### src/rtl/dds_freq_sweep_if.sv
// Control/data bundle between the sweep controller and its host.
// The slave side is the sweep controller; the master side drives the sweep requests.
interface dds_freq_sweep_if #(
  parameter int KW = 32,
  parameter int PW = 11,
  parameter int DW = 16
);
  logic          start;
  logic          abort;
  logic [1:0]    mode;
  logic [KW-1:0] f_start;
  logic [KW-1:0] f_stop;
  logic [KW-1:0] f_step;
  logic [DW-1:0] dwell;
  logic [PW-1:0] phase_in;
  logic [KW-1:0] K;
  logic [PW-1:0] P;
  logic          busy;
  logic          done;
  logic          dir;

  modport master (
    output start, abort, mode, f_start, f_stop, f_step, dwell, phase_in,
    input  K, P, busy, done, dir
  );

  modport slave (
    input  start, abort, mode, f_start, f_stop, f_step, dwell, phase_in,
    output K, P, busy, done, dir
  );
endinterface

### src/rtl/dds_freq_sweep.sv
// Frequency-sweep controller feeding a DDS phase accumulator with tuning word K
// and phase offset P; supports single, repeating and triangle linear sweeps.
module dds_freq_sweep #(
  parameter int KW = 32,
  parameter int PW = 11,
  parameter int DW = 16
) (
  input  logic                 clk,
  input  logic                 rst,
  dds_freq_sweep_if.slave      bus
);

  typedef enum logic [1:0] {IDLE, RUN, FINISH} state_t;

  state_t        state;
  logic [KW-1:0] sh_start;
  logic [KW-1:0] sh_stop;
  logic [KW-1:0] sh_step;
  logic [DW-1:0] sh_dwell;
  logic [1:0]    sh_mode;
  logic          sh_up;
  logic [DW-1:0] cnt;

  logic [KW-1:0] k_p1;
  logic [PW-1:0] phase_p1;
  logic          busy_p1;
  logic          done_p1;
  logic          dir_p1;

  logic [KW-1:0] target;
  logic [KW-1:0] alt_target;
  logic          toward_up;
  logic          expire;
  logic          at_tgt;
  logic [KW-1:0] k_step;
  logic [KW-1:0] k_turn;

  // One step toward tgt in KW+1 bits; overshoot, carry-out or borrow saturates at tgt.
  function automatic logic [KW-1:0] step_clamp(input logic [KW-1:0] cur,
                                               input logic [KW-1:0] tgt,
                                               input logic [KW-1:0] stp,
                                               input logic          up);
    logic [KW:0] ext;
    if (up) begin
      ext = {1'b0, cur} + {1'b0, stp};
      if (ext[KW] || (ext[KW-1:0] > tgt)) return tgt;
    end else begin
      ext = {1'b0, cur} - {1'b0, stp};
      if (ext[KW] || (ext[KW-1:0] < tgt)) return tgt;
    end
    return ext[KW-1:0];
  endfunction

  // dir flips the leg: the target becomes the opposite end and the step sense inverts.
  assign target     = dir_p1 ? sh_start : sh_stop;
  assign alt_target = dir_p1 ? sh_stop  : sh_start;
  assign toward_up  = sh_up ^ dir_p1;
  assign expire     = (cnt == sh_dwell);
  assign at_tgt     = (k_p1 == target);
  assign k_step     = step_clamp(k_p1, target, sh_step, toward_up);
  assign k_turn     = step_clamp(k_p1, alt_target, sh_step, ~toward_up);

  always_ff @(posedge clk or posedge rst) begin
    if (rst) begin
      state    <= IDLE;
      sh_start <= '0;
      sh_stop  <= '0;
      sh_step  <= '0;
      sh_dwell <= '0;
      sh_mode  <= '0;
      sh_up    <= 1'b0;
      cnt      <= '0;
      k_p1     <= '0;
      phase_p1 <= '0;
      busy_p1  <= 1'b0;
      done_p1  <= 1'b0;
      dir_p1   <= 1'b0;
    end else begin
      phase_p1 <= bus.phase_in;
      done_p1  <= 1'b0;
      case (state)
        IDLE: begin
          if (bus.start && !bus.abort) begin
            sh_start <= bus.f_start;
            sh_stop  <= bus.f_stop;
            sh_step  <= (bus.f_step == '0) ? KW'(1) : bus.f_step;
            sh_dwell <= bus.dwell;
            sh_mode  <= bus.mode;
            sh_up    <= (bus.f_stop >= bus.f_start);
            k_p1     <= bus.f_start;
            busy_p1  <= 1'b1;
            dir_p1   <= 1'b0;
            cnt      <= '0;
            state    <= RUN;
          end
        end
        RUN: begin
          if (bus.abort) begin
            busy_p1 <= 1'b0;
            state   <= IDLE;
          end else if (expire) begin
            cnt <= '0;
            if (!at_tgt) begin
              k_p1 <= k_step;
            end else begin
              case (sh_mode)
                2'b01: k_p1 <= sh_start;
                2'b10: begin
                  // Turnaround steps straight off the end value so it is not held twice.
                  dir_p1 <= ~dir_p1;
                  k_p1   <= k_turn;
                end
                default: begin
                  done_p1 <= 1'b1;
                  busy_p1 <= 1'b0;
                  state   <= FINISH;
                end
              endcase
            end
          end else begin
            cnt <= cnt + DW'(1);
          end
        end
        FINISH: begin
          busy_p1 <= 1'b0;
          state   <= IDLE;
        end
        default: state <= IDLE;
      endcase
    end
  end

  assign bus.K    = k_p1;
  assign bus.P    = phase_p1;
  assign bus.busy = busy_p1;
  assign bus.done = done_p1;
  assign bus.dir  = dir_p1;

endmodule
### src/flat_wrapper.sv
// flat-port wrapper written by rule: the top's interface ports become plain ports
module dds_freq_sweep_flat 
#(
  parameter int KW = 32,
  parameter int PW = 11,
  parameter int DW = 16
)
  (clk, rst, bus_start, bus_abort, bus_mode, bus_f_start, bus_f_stop, bus_f_step, bus_dwell, bus_phase_in, bus_K, bus_P, bus_busy, bus_done, bus_dir);
  dds_freq_sweep_if #(.KW(KW), .PW(PW), .DW(DW)) bus_i ();
  input  logic clk;
  input  logic rst;
  input wire logic [$bits(bus_i.start)-1:0] bus_start;
  input wire logic [$bits(bus_i.abort)-1:0] bus_abort;
  input wire logic [$bits(bus_i.mode)-1:0] bus_mode;
  input wire logic [$bits(bus_i.f_start)-1:0] bus_f_start;
  input wire logic [$bits(bus_i.f_stop)-1:0] bus_f_stop;
  input wire logic [$bits(bus_i.f_step)-1:0] bus_f_step;
  input wire logic [$bits(bus_i.dwell)-1:0] bus_dwell;
  input wire logic [$bits(bus_i.phase_in)-1:0] bus_phase_in;
  output wire logic [$bits(bus_i.K)-1:0] bus_K;
  output wire logic [$bits(bus_i.P)-1:0] bus_P;
  output wire logic [$bits(bus_i.busy)-1:0] bus_busy;
  output wire logic [$bits(bus_i.done)-1:0] bus_done;
  output wire logic [$bits(bus_i.dir)-1:0] bus_dir;
  assign bus_i.start = bus_start;
  assign bus_i.abort = bus_abort;
  assign bus_i.mode = bus_mode;
  assign bus_i.f_start = bus_f_start;
  assign bus_i.f_stop = bus_f_stop;
  assign bus_i.f_step = bus_f_step;
  assign bus_i.dwell = bus_dwell;
  assign bus_i.phase_in = bus_phase_in;
  assign bus_K = bus_i.K;
  assign bus_P = bus_i.P;
  assign bus_busy = bus_i.busy;
  assign bus_done = bus_i.done;
  assign bus_dir = bus_i.dir;
  dds_freq_sweep #(.KW(KW), .PW(PW), .DW(DW)) u_core (.clk(clk), .rst(rst), .bus(bus_i));
endmodule
### config.mk
export PLATFORM = asap7
export DESIGN_NAME = dds_freq_sweep_flat
export DESIGN_NICKNAME = d
export VERILOG_FILES = /design/src/rtl/dds_freq_sweep_if.sv /design/src/rtl/dds_freq_sweep.sv /design/src/flat_wrapper.sv
export SDC_FILE = /design/constraint.sdc
export NUM_CORES = 1
export LEC_CHECK = 0
export ABC_AREA = 1
export BUFFER_PORTS_ARGS = -buffer_cell BUFx2_ASAP7_75t_R
export CAP_MARGIN = 0
export CORE_ASPECT_RATIO = 0.75
export CORE_MARGIN = 1
export CORE_UTILIZATION = 55
export CORNER = TC
export DETAILED_ROUTE_END_ITERATION = 6
export GPL_ROUTABILITY_DRIVEN = 0
export GPL_TIMING_DRIVEN = 0
export PLACE_DENSITY_LB_ADDON = 0.25
export SYNTH_ARGS = -nofsm -noshare
export SYNTH_HDL_FRONTEND = slang
export SYNTH_SLANG_ARGS = --single-unit
### constraint.sdc
# times in ps, capacitances in fF
create_clock -name clk -period 590 [get_ports clk]
set_input_delay 118 -clock clk [delete_from_list [all_inputs] [get_ports clk]]
set_output_delay 118 -clock clk [all_outputs]
set_load 5 [all_outputs]
==> run summary, run 1 <==
status -> finished with violations
failing checks -> negative setup slack
routed vias/inst -> 7.73
Data required, critical path -> 657 ps
total CTS buffers -> 17
Die Area -> 741 sq um
CTS root buf -> BUFx8
measured slew at the worst slew-check pin -> 141 ps
M4 WL -> 2.05 mm
Pre-antenna DRT Iters -> 4
Yosys top cell by area -> DFFASRHQNx1
post-DR wirelength/cell -> 2.64 um
Iter 0 DRT Violations -> 523
Clock Latency Late Sink -> 88 ps
I/O Buffers -> 174
Post-Layout Cell Count -> 3,920
Antenna Nets Post-Route -> 0
distinct cell type count after synthesis -> 44
clock skew -> 13.2 ps
Seq cells post-synth -> 179
Clk pin slew, worst setup/hold paths -> 18 ps
max-cap violations -> 0
CP endpoint kind -> flip-flop
M3 routed WL -> 4.28 mm
global-route wire length before repair -> 14.8 mm
Post-route DRC -> 0
critical path arrival -> 711 ps
total track usage -> 0.165
DP HPWL -> 8.58 mm
Hold-fix buffers, CTS -> 0
Syn Inst Count -> 3,190
vias in the first global route -> 25.7k
multi-input logic area -> 253 sq um
area grow syn2layout -> 15.3%
Startpoint Class -> flip-flop
WL M2 -> 3.80 mm
Max Slew Vio Count -> 0
Synth warnings -> 1
num rows -> 80
Hold Fails Final Rpt -> 0
Yosys top cell area share -> 0.194
Die X -> 31.1 um
Final nets -> 3,837
Main synth FF type -> DFFASRHQNx1
Max Clk Rate -> 1550 MHz
synthesized area per cell -> 0.109 sq um
Setup Viol. Count Final -> 32
die height -> 23.8 um
Post-synth top cells -> 445 x INVx1, 400 x NAND2x1, 386 x NOR2x1
cell with the most instances after synthesis -> INVx1
crit path time final -> 644 ps
clock tree sinks -> 179
mapped cell area -> 349 sq um
n_diodes -> 0
ranking of synthesized cells by area -> DFFASRHQNx1 19%, NAND2x1 10%, AOI21x1 9.8%, NOR2x1 9.7%, OAI21x1 9.1%
via count -> 30.3k
CTS tree -> built
Post-Place Cells -> 3,746
Critical Path Fanout Max -> 6
Crit Path Class -> flip-flop to flip-flop
slew margin rel. -> 0.560
Initial Util -> 0.557
crit share post-route -> 1.09
final worst slack -> -54.0 ps
area occupied by registers -> 67.9 sq um
Async SR Flop Fraction -> 1.00
IO Pins -> 175
maximum clock path buffer count -> 2
largest net degree at the start of global routing -> 61
register area share after synthesis -> 0.194
RSZ-0062 raised after global routing -> yes
hold crit path type -> input port to flip-flop
ratio of cells with drive above 1 in the final layout -> 0.278
Remaining Overflow, GRT -> 0
WL final -> 10.3 mm
# fillers -> 3,685
H-tree Lvls -> 4
core area -> 628 sq um
## final timing paths
| check | end | from | slack (ps) | cells after the start |
|---|---|---|---|---|
| worst max-delay path | u_core.bus.K[31] | u_core.bus.K[0] | -54 | 25 |
| worst min-delay path | u_core.bus.P[1] | bus_phase_in[1] | 28 | 1 |
| worst max register to register | u_core.bus.K[31] | u_core.bus.K[0] | -54 | 25 |
| worst min register to register | u_core.sh_up | u_core.sh_up | 62 | 1 |
| max in group asynchronous | u_core.bus.P[5] | rst | 425 | 3 |
| min in group asynchronous | u_core.sh_stop[1] | rst | 42 | 2 |
## cell usage in the layout, fill, tap and decap left out, drive strengths merged, types with 5 or more instances in the layout
master     netlist  layout
AOI211           6       6
NOR3            12      12
NAND3           43      43
OA21            76      76
AO22            11      11
DFFASRHQN      179     179
CKINVDC          0       6
AO21           318     318
TIEHI            1     179
OAI21          272     272
AND3           119     119
XOR2           127     127
NAND2          408     408
XNOR2           35      35
AND5            10      10
OR2             10      10
OR4              9       9
OAI22            5       5
BUF            144     480
MAJ             28      28
NOR2           390     390
OR3             13      13
AOI22           13      13
INV            453     462
AND2           186     186
AOI21          293     293
OA211           11      11
## per-stage QoR
stage	setup WS, ps	cell area (sq um)	hold WS, ps	util	setup TNS [ps]
after floorplan	-10.6	358	59.0	-	-318
after global placement	-105	377	61.7	0.601	-3182
after detailed placement	-112	378	62.0	0.603	-3387
after CTS	-36.4	400	23.1	0.637	-1053
after global routing	-66.8	403	22.6	0.642	-1982
final	-54.0	403	28.1	0.642	-1596
## cell type report
type / count / share of cell area
Tap cell: 201 / 0.0146
Multi-Input combinational cell: 2413 / 0.627
Tie cell: 179 / 0.0194
Sequential cell: 179 / 0.168
Inverter: 453 / 0.0502
Timing Repair Buffer: 319 / 0.0674
Clock inverter: 15 / 0.00789
Buffer: 144 / 0.0314
Clock buffer: 17 / 0.0132
## sequential cells by signal, indices dropped and copies added, names as in the netlist
signal,count
u_core.bus.K,32
u_core.sh_start,32
u_core.sh_step,32
u_core.sh_stop,32
u_core.cnt,16
u_core.sh_dwell,16
u_core.bus.P,11
u_core.sh_mode,2
u_core.state,2
u_core.bus.busy,1
u_core.bus.dir,1
u_core.bus.done,1
u_core.sh_up,1
## critical path, cell delays in order (launching register included)
cell and delay [ps]:
DFFASRHQNx1 62, BUFx6f 25, NOR2x2 15, FAx1 18
INVx1 19, NAND2x1 13, AOI21x1 33, AOI21x1 21
OAI21x1 22, AOI21x1 25, OAI21x1 40, NOR2x1 36
OAI21x1 20, NAND2x1 17, NAND3x1 25, NOR2x1 20
AND2x2 27, NAND2x2 13, OAI21x1 14, AOI21x1 23
BUFx6f 29, BUFx4f 30, OAI21x1 13, OAI21x1 16
NAND2x1 12, AOI21x1 14
## layer usage
metal,part of all wire,GRT usage,vias to the layer above
M1,-,-,11200
M2,0.37,0.419,16400
M3,0.41,0.283,2521
M4,0.20,0.0929,199
M5,0.017,0.0232,8
M6,0.0018,0,0
M7,0,0,-
## repair_timing
item / in CTS / in global routing
gates resized for setup: 55 / 11
endpoints found under the setup margin: 32 / 32
pin swaps: 48 / 31
setup buffers: 113 / 25
cloned: 3 / 1
## cells by family after synthesis
| group | after synthesis | share of synthesized area |
|---|---|---|
| simple gates | 1207 | 0.318 |
| fa+ha+maj | 30 | 0.0117 |
| flops | 179 | 0.194 |
| compound gates | 1014 | 0.313 |
| xor+xnor | 162 | 0.0744 |
| other cells | 1 | 0.000125 |
| buf+inv | 597 | 0.0885 |
Power of run 1 is not shown: default switching activity piles up to over one toggle a cycle in this logic, so the estimate is an artifact.
==> inputs of run 2 (changes only) <==
--- a/config.mk
+++ b/config.mk
@@ -18,2 +18,3 @@
 export PLACE_DENSITY_LB_ADDON = 0.25
+export SETUP_SLACK_MARGIN = 20.0
 export SYNTH_ARGS = -nofsm -noshare
--- a/constraint.sdc
+++ b/constraint.sdc
@@ -4,2 +4,2 @@
 set_output_delay 118 -clock clk [all_outputs]
-set_load 5 [all_outputs]
+set_load 10 [all_outputs]
==> run summary, run 2 (synthesis results as in run 1) <==
Die Area -> 741 sq um
Critical Path Fanout Max -> 8
Largest stage delay, worst path -> 81 ps
final core utilization -> 0.643
failing checks -> negative setup slack
most frequent cells in the layout -> 434 x INVx1, 382 x NAND2x1, 375 x NOR2x1, 317 x AO21x1, 293 x AOI21x1
Max Slew Vio Count -> 0
total track usage -> 0.167
Data required, critical path -> 655 ps
H-tree Lvls -> 4
DP HPWL -> 8.60 mm
critical path's slowest cell -> DFFASRHQNx1
Antenna Nets Post-Route -> 0
post-DR wirelength/cell -> 2.65 um
Reg2Reg Capture Point -> u_core.bus.K[11]
clock skew -> 12.7 ps
Hold-fix buffers, CTS -> 0
final worst slack -> -57.0 ps
DP Worst Slack -> -110 ps
setup_tns -> -1660 ps
Clk pin slew, worst setup/hold paths -> 19 ps
critical path arrival -> 712 ps
num rows -> 80
R2R cell count -> 24
hold crit path type -> input port to flip-flop
clock tree sinks -> 179
Post-Layout Cell Count -> 3,908
Reg2Reg Launch Point -> u_core.sh_step[8]
hold path cells -> 1
Hold Fails Final Rpt -> 0
WL final -> 10.3 mm
routed vias/inst -> 7.76
CTS root buf -> BUFx8
n_diodes -> 0
area grow syn2layout -> 15.6%
Startpoint Class -> flip-flop
Pre-antenna DRT Iters -> 4
crit path time final -> 647 ps
Initial Util -> 0.557
CP dominant cell by count -> AOI21x1
slew margin rel. -> 0.585
total CTS buffers -> 17
status -> finished with violations
Setup Viol. Count Final -> 32
Post-Place Cells -> 3,746
die height -> 23.8 um
largest net degree at the start of global routing -> 55
via count -> 30.3k
critical path, cell by cell -> XOR2x2 > NAND2x2 > NOR2x2 > NAND2x1 > NOR2x1 > OAI21x1 > AOI21x1 > AOI21x1 > NAND2x1 > BUFx3 > NAND2x2 > XNOR2x2 > NOR3x2 > NAND2x2 > BUFx3 > NOR2x1 > NOR2x1 > AOI21x1 > OAI21x1 > BUFx6f > BUFx6f > AOI21x1 > AOI21x1 > AOI21x1
Max Clk Rate -> 1550 MHz
Worst Hold End -> u_core.bus.P[2]
Hold Startpoint -> bus_phase_in[2]
Crit Path Class -> flip-flop to flip-flop
crit share post-route -> 1.10
CTS tree -> built
maximum clock path buffer count -> 2
most common cell after layout, fill and taps aside -> INVx1
ratio of cells with drive above 1 in the final layout -> 0.277
Remaining Overflow, GRT -> 0
max-cap violations -> 0
Post-route DRC -> 0
Die X -> 31.1 um
cell family with most CP delay -> simple AND/OR/NAND/NOR gates
I/O Buffers -> 174
reg2reg setup slack -> -57 ps
core area -> 628 sq um
CP Buf/Inv Count -> 4
CP endpoint kind -> flip-flop
global-route wire length before repair -> 15.0 mm
Clock Latency Late Sink -> 92 ps
measured slew at the worst slew-check pin -> 133 ps
RSZ-0062 raised after global routing -> yes
Final nets -> 3,825
vias in the first global route -> 26.0k
IO Pins -> 175
Iter 0 DRT Violations -> 560
run 2: worst reg2reg max path, delay by kind of cell (launching register included):
| family | cells | stage delay, ps |
|---|---|---|
| compound gates | 8 | 153 |
| xor+xnor | 2 | 106 |
| buf+inv | 4 | 104 |
| flops | 1 | 81 |
| simple gates | 10 | 183 |
run 2: per-stage QoR:
stage	hold slack (ps)	instance area [sq um]
2_1_floorplan	59.0	358
3_3_place_gp	61.9	377
3_5_place_dp	62.1	378
4_1_cts	19.7	400
5_1_grt	20.2	404
6_report	26.2	404
run 2: worst max-delay path by stage:
stage	from	endpoint	slack [ps]	cells after the start
2_1_floorplan	u_core.sh_step[1]	u_core.bus.K[10]	-11	24
3_3_place_gp	u_core.sh_step[1]	u_core.bus.K[29]	-103	24
3_5_place_dp	u_core.sh_step[1]	u_core.bus.K[29]	-110	24
4_1_cts	u_core.bus.K[0]	u_core.bus.K[29]	-46	26
5_1_grt	u_core.sh_step[0]	u_core.bus.K[25]	-76	28
6_report	u_core.sh_step[8]	u_core.bus.K[11]	-57	24
run 2: layer usage:
metal  track usage  vias to the layer above  wire, um  part of all wire
M7               0                        -         0                 0
M6               0                        2        24            0.0023
M5          0.0205                       26       158             0.015
M4          0.0859                      197      1980              0.19
M3           0.293                     2636      4370              0.42
M2           0.423                    16300      3810              0.37
M1               -                    11200         -                 -
run 2: repair_timing:
item,4_1_cts,5_1_grt
pin swaps,58,6
setup buffers,103,19
resized for setup,57,28
gates cloned,6,2
setup endpoints to repair,33,33
run 2: area by class of cell:
cell class	instances	area [sq um]
repair buffers	307	27.1
tie cells	179	7.83
well taps	201	5.86
flip-flops and latches	179	67.9
inverters	453	20.3
clock buffers	17	5.31
fillers	3695	224
plain buffers	144	12.8
clock inverters	15	3.56
multi-input cells	2413	253
Power of run 2 is left out for the same reason.
==> inputs of run 3 (changes only) <==
Settings changed: CTS_BUF_LIST set to BUFx8_ASAP7_75t_R BUFx16f_ASAP7_75t_R.
Clock period 590 ps to 527 ps, I/O delays scaled along.
==> run summary, run 3 (synthesis results as in run 1) <==
status -> finished with violations
failing checks -> negative setup slack
Setup Viol. Count Final -> 32
global-route wire length before repair -> 14.9 mm
total CTS buffers -> 17
crit path time final -> 659 ps
num rows -> 80
H-tree Lvls -> 4
Startpoint Class -> flip-flop
Max Slew Vio Count -> 0
Largest stage delay, worst path -> 63 ps
# fillers -> 3,699
WL final -> 10.4 mm
Critical Path Fanout Max -> 8
die height -> 23.8 um
ratio of cells with drive above 1 in the final layout -> 0.282
Die Area -> 741 sq um
vias in the first global route -> 25.7k
core area -> 628 sq um
area grow syn2layout -> 16.1%
n_diodes -> 0
max-cap violations -> 0
IO Pins -> 175
Remaining Overflow, GRT -> 0
Data required, critical path -> 588 ps
measured slew at the worst slew-check pin -> 131 ps
Iter 0 DRT Violations -> 511
Clock Latency Late Sink -> 99 ps
Pre-antenna DRT Iters -> 4
largest net degree at the start of global routing -> 55
total track usage -> 0.166
Clk pin slew, worst setup/hold paths -> 17 ps
DP Worst Slack -> -173 ps
Post-route DRC -> 0
clock tree sinks -> 179
Final nets -> 3,844
routed vias/inst -> 7.79
via count -> 30.6k
crit share post-route -> 1.25
Crit Path Class -> flip-flop to flip-flop
hold crit path type -> input port to flip-flop
Initial Util -> 0.557
RSZ-0062 raised after global routing -> yes
critical path's slowest cell -> DFFASRHQNx1
Hold-fix buffers, CTS -> 0
CTS tree -> built
final worst slack -> -132 ps
CP endpoint kind -> flip-flop
most common cell after layout, fill and taps aside -> INVx1
slew margin rel. -> 0.589
Max Clk Rate -> 1520 MHz
Hold Fails Final Rpt -> 0
maximum clock path buffer count -> 2
CTS root buf -> BUFx8
post-DR wirelength/cell -> 2.66 um
most frequent cells in the layout -> 439 x INVx1, 376 x NOR2x1, 373 x NAND2x1, 313 x AO21x1, 294 x AOI21x1
critical path arrival -> 720 ps
clock skew -> 22.7 ps
Antenna Nets Post-Route -> 0
DP HPWL -> 8.57 mm
I/O Buffers -> 174
Die X -> 31.1 um
run 3: changes by cell type in the layout (fill, tap and decap cells not counted), moves of 3 or more:
cell,before,now
BUFx4f,5,11
AND2x2,182,175
INVx5,5,2
BUFx3,119,146
NAND2x1,382,373
BUFx2,283,260
BUFx6f,32,39
INVx1,434,439
CKINVDCx10,4,0
AO21x1,317,313
NAND2x2,26,35
AND2x4,4,11
AO21x2,1,5
run 3: final timing paths:
path / start / endpoint / slack (ps) / cells after the start
min in group asynchronous: rst / u_core.bus.busy / 17 / 2
max: u_core.bus.K[0] / u_core.bus.K[19] / -132 / 29
max reg2reg: u_core.bus.K[0] / u_core.bus.K[19] / -132 / 29
min: bus_phase_in[2] / u_core.bus.P[2] / 11 / 1
max in group asynchronous: rst / u_core.sh_step[20] / 338 / 4
min reg2reg: u_core.cnt[8] / u_core.cnt[8] / 64 / 1
run 3: area by class of cell:
type	instances	area, sq um	share of cell area
clock buffer	17	5.31	0.0131
tie	179	7.83	0.0193
clock inverter	15	1.95	0.00482
tap	201	5.86	0.0145
sequential	179	67.9	0.167
inverter	453	20.2	0.0498
buffer	144	14.3	0.0354
timing repair buffer	325	28.3	0.0698
multi-input combinational	2414	254	0.626
run 3: through the flow:
step                      setup TNS, ps  utilization  hold slack [ps]  instance area [sq um]  std cells
final                             -3971        0.646             10.5                    405       3927
after global routing              -4365        0.646             8.03                    405       3927
after CTS                         -3477        0.633             8.30                    397       3867
after detailed placement          -5408        0.603             62.5                    378       3746
after global placement            -5137        0.601             62.8                    377       3743
after floorplan                   -2320            -             59.0                    358       3368
run 3: timing repair:
action / CTS / global route
setup buffers: 81 / 57
pin swaps: 51 / 44
endpoints found under the setup margin: 34 / 34
gates cloned: 8 / 3
resized for setup: 90 / 68
endpoints found under the hold margin: 0 / 0
run 3: layer usage:
| metal | vias up | wire (um) | global-route usage |
|---|---|---|---|
| M1 | 11200 | - | - |
| M2 | 16400 | 3800 | 0.417 |
| M3 | 2720 | 4400 | 0.288 |
| M4 | 219 | 2050 | 0.0885 |
| M5 | 12 | 183 | 0.0251 |
| M6 | 2 | 9 | 0 |
| M7 | - | 0 | 0 |
run 3: critical path: cells and delay by family, from the launching register on:
kind / cells / cell delay (ps)
buffers and inverters: 8 / 193
AOI/OAI and AO/OA: 9 / 180
DFF: 1 / 63
adders and majority gates: 1 / 19
and+or+nand+nor: 11 / 149
Power of run 3 is left out for the same reason.
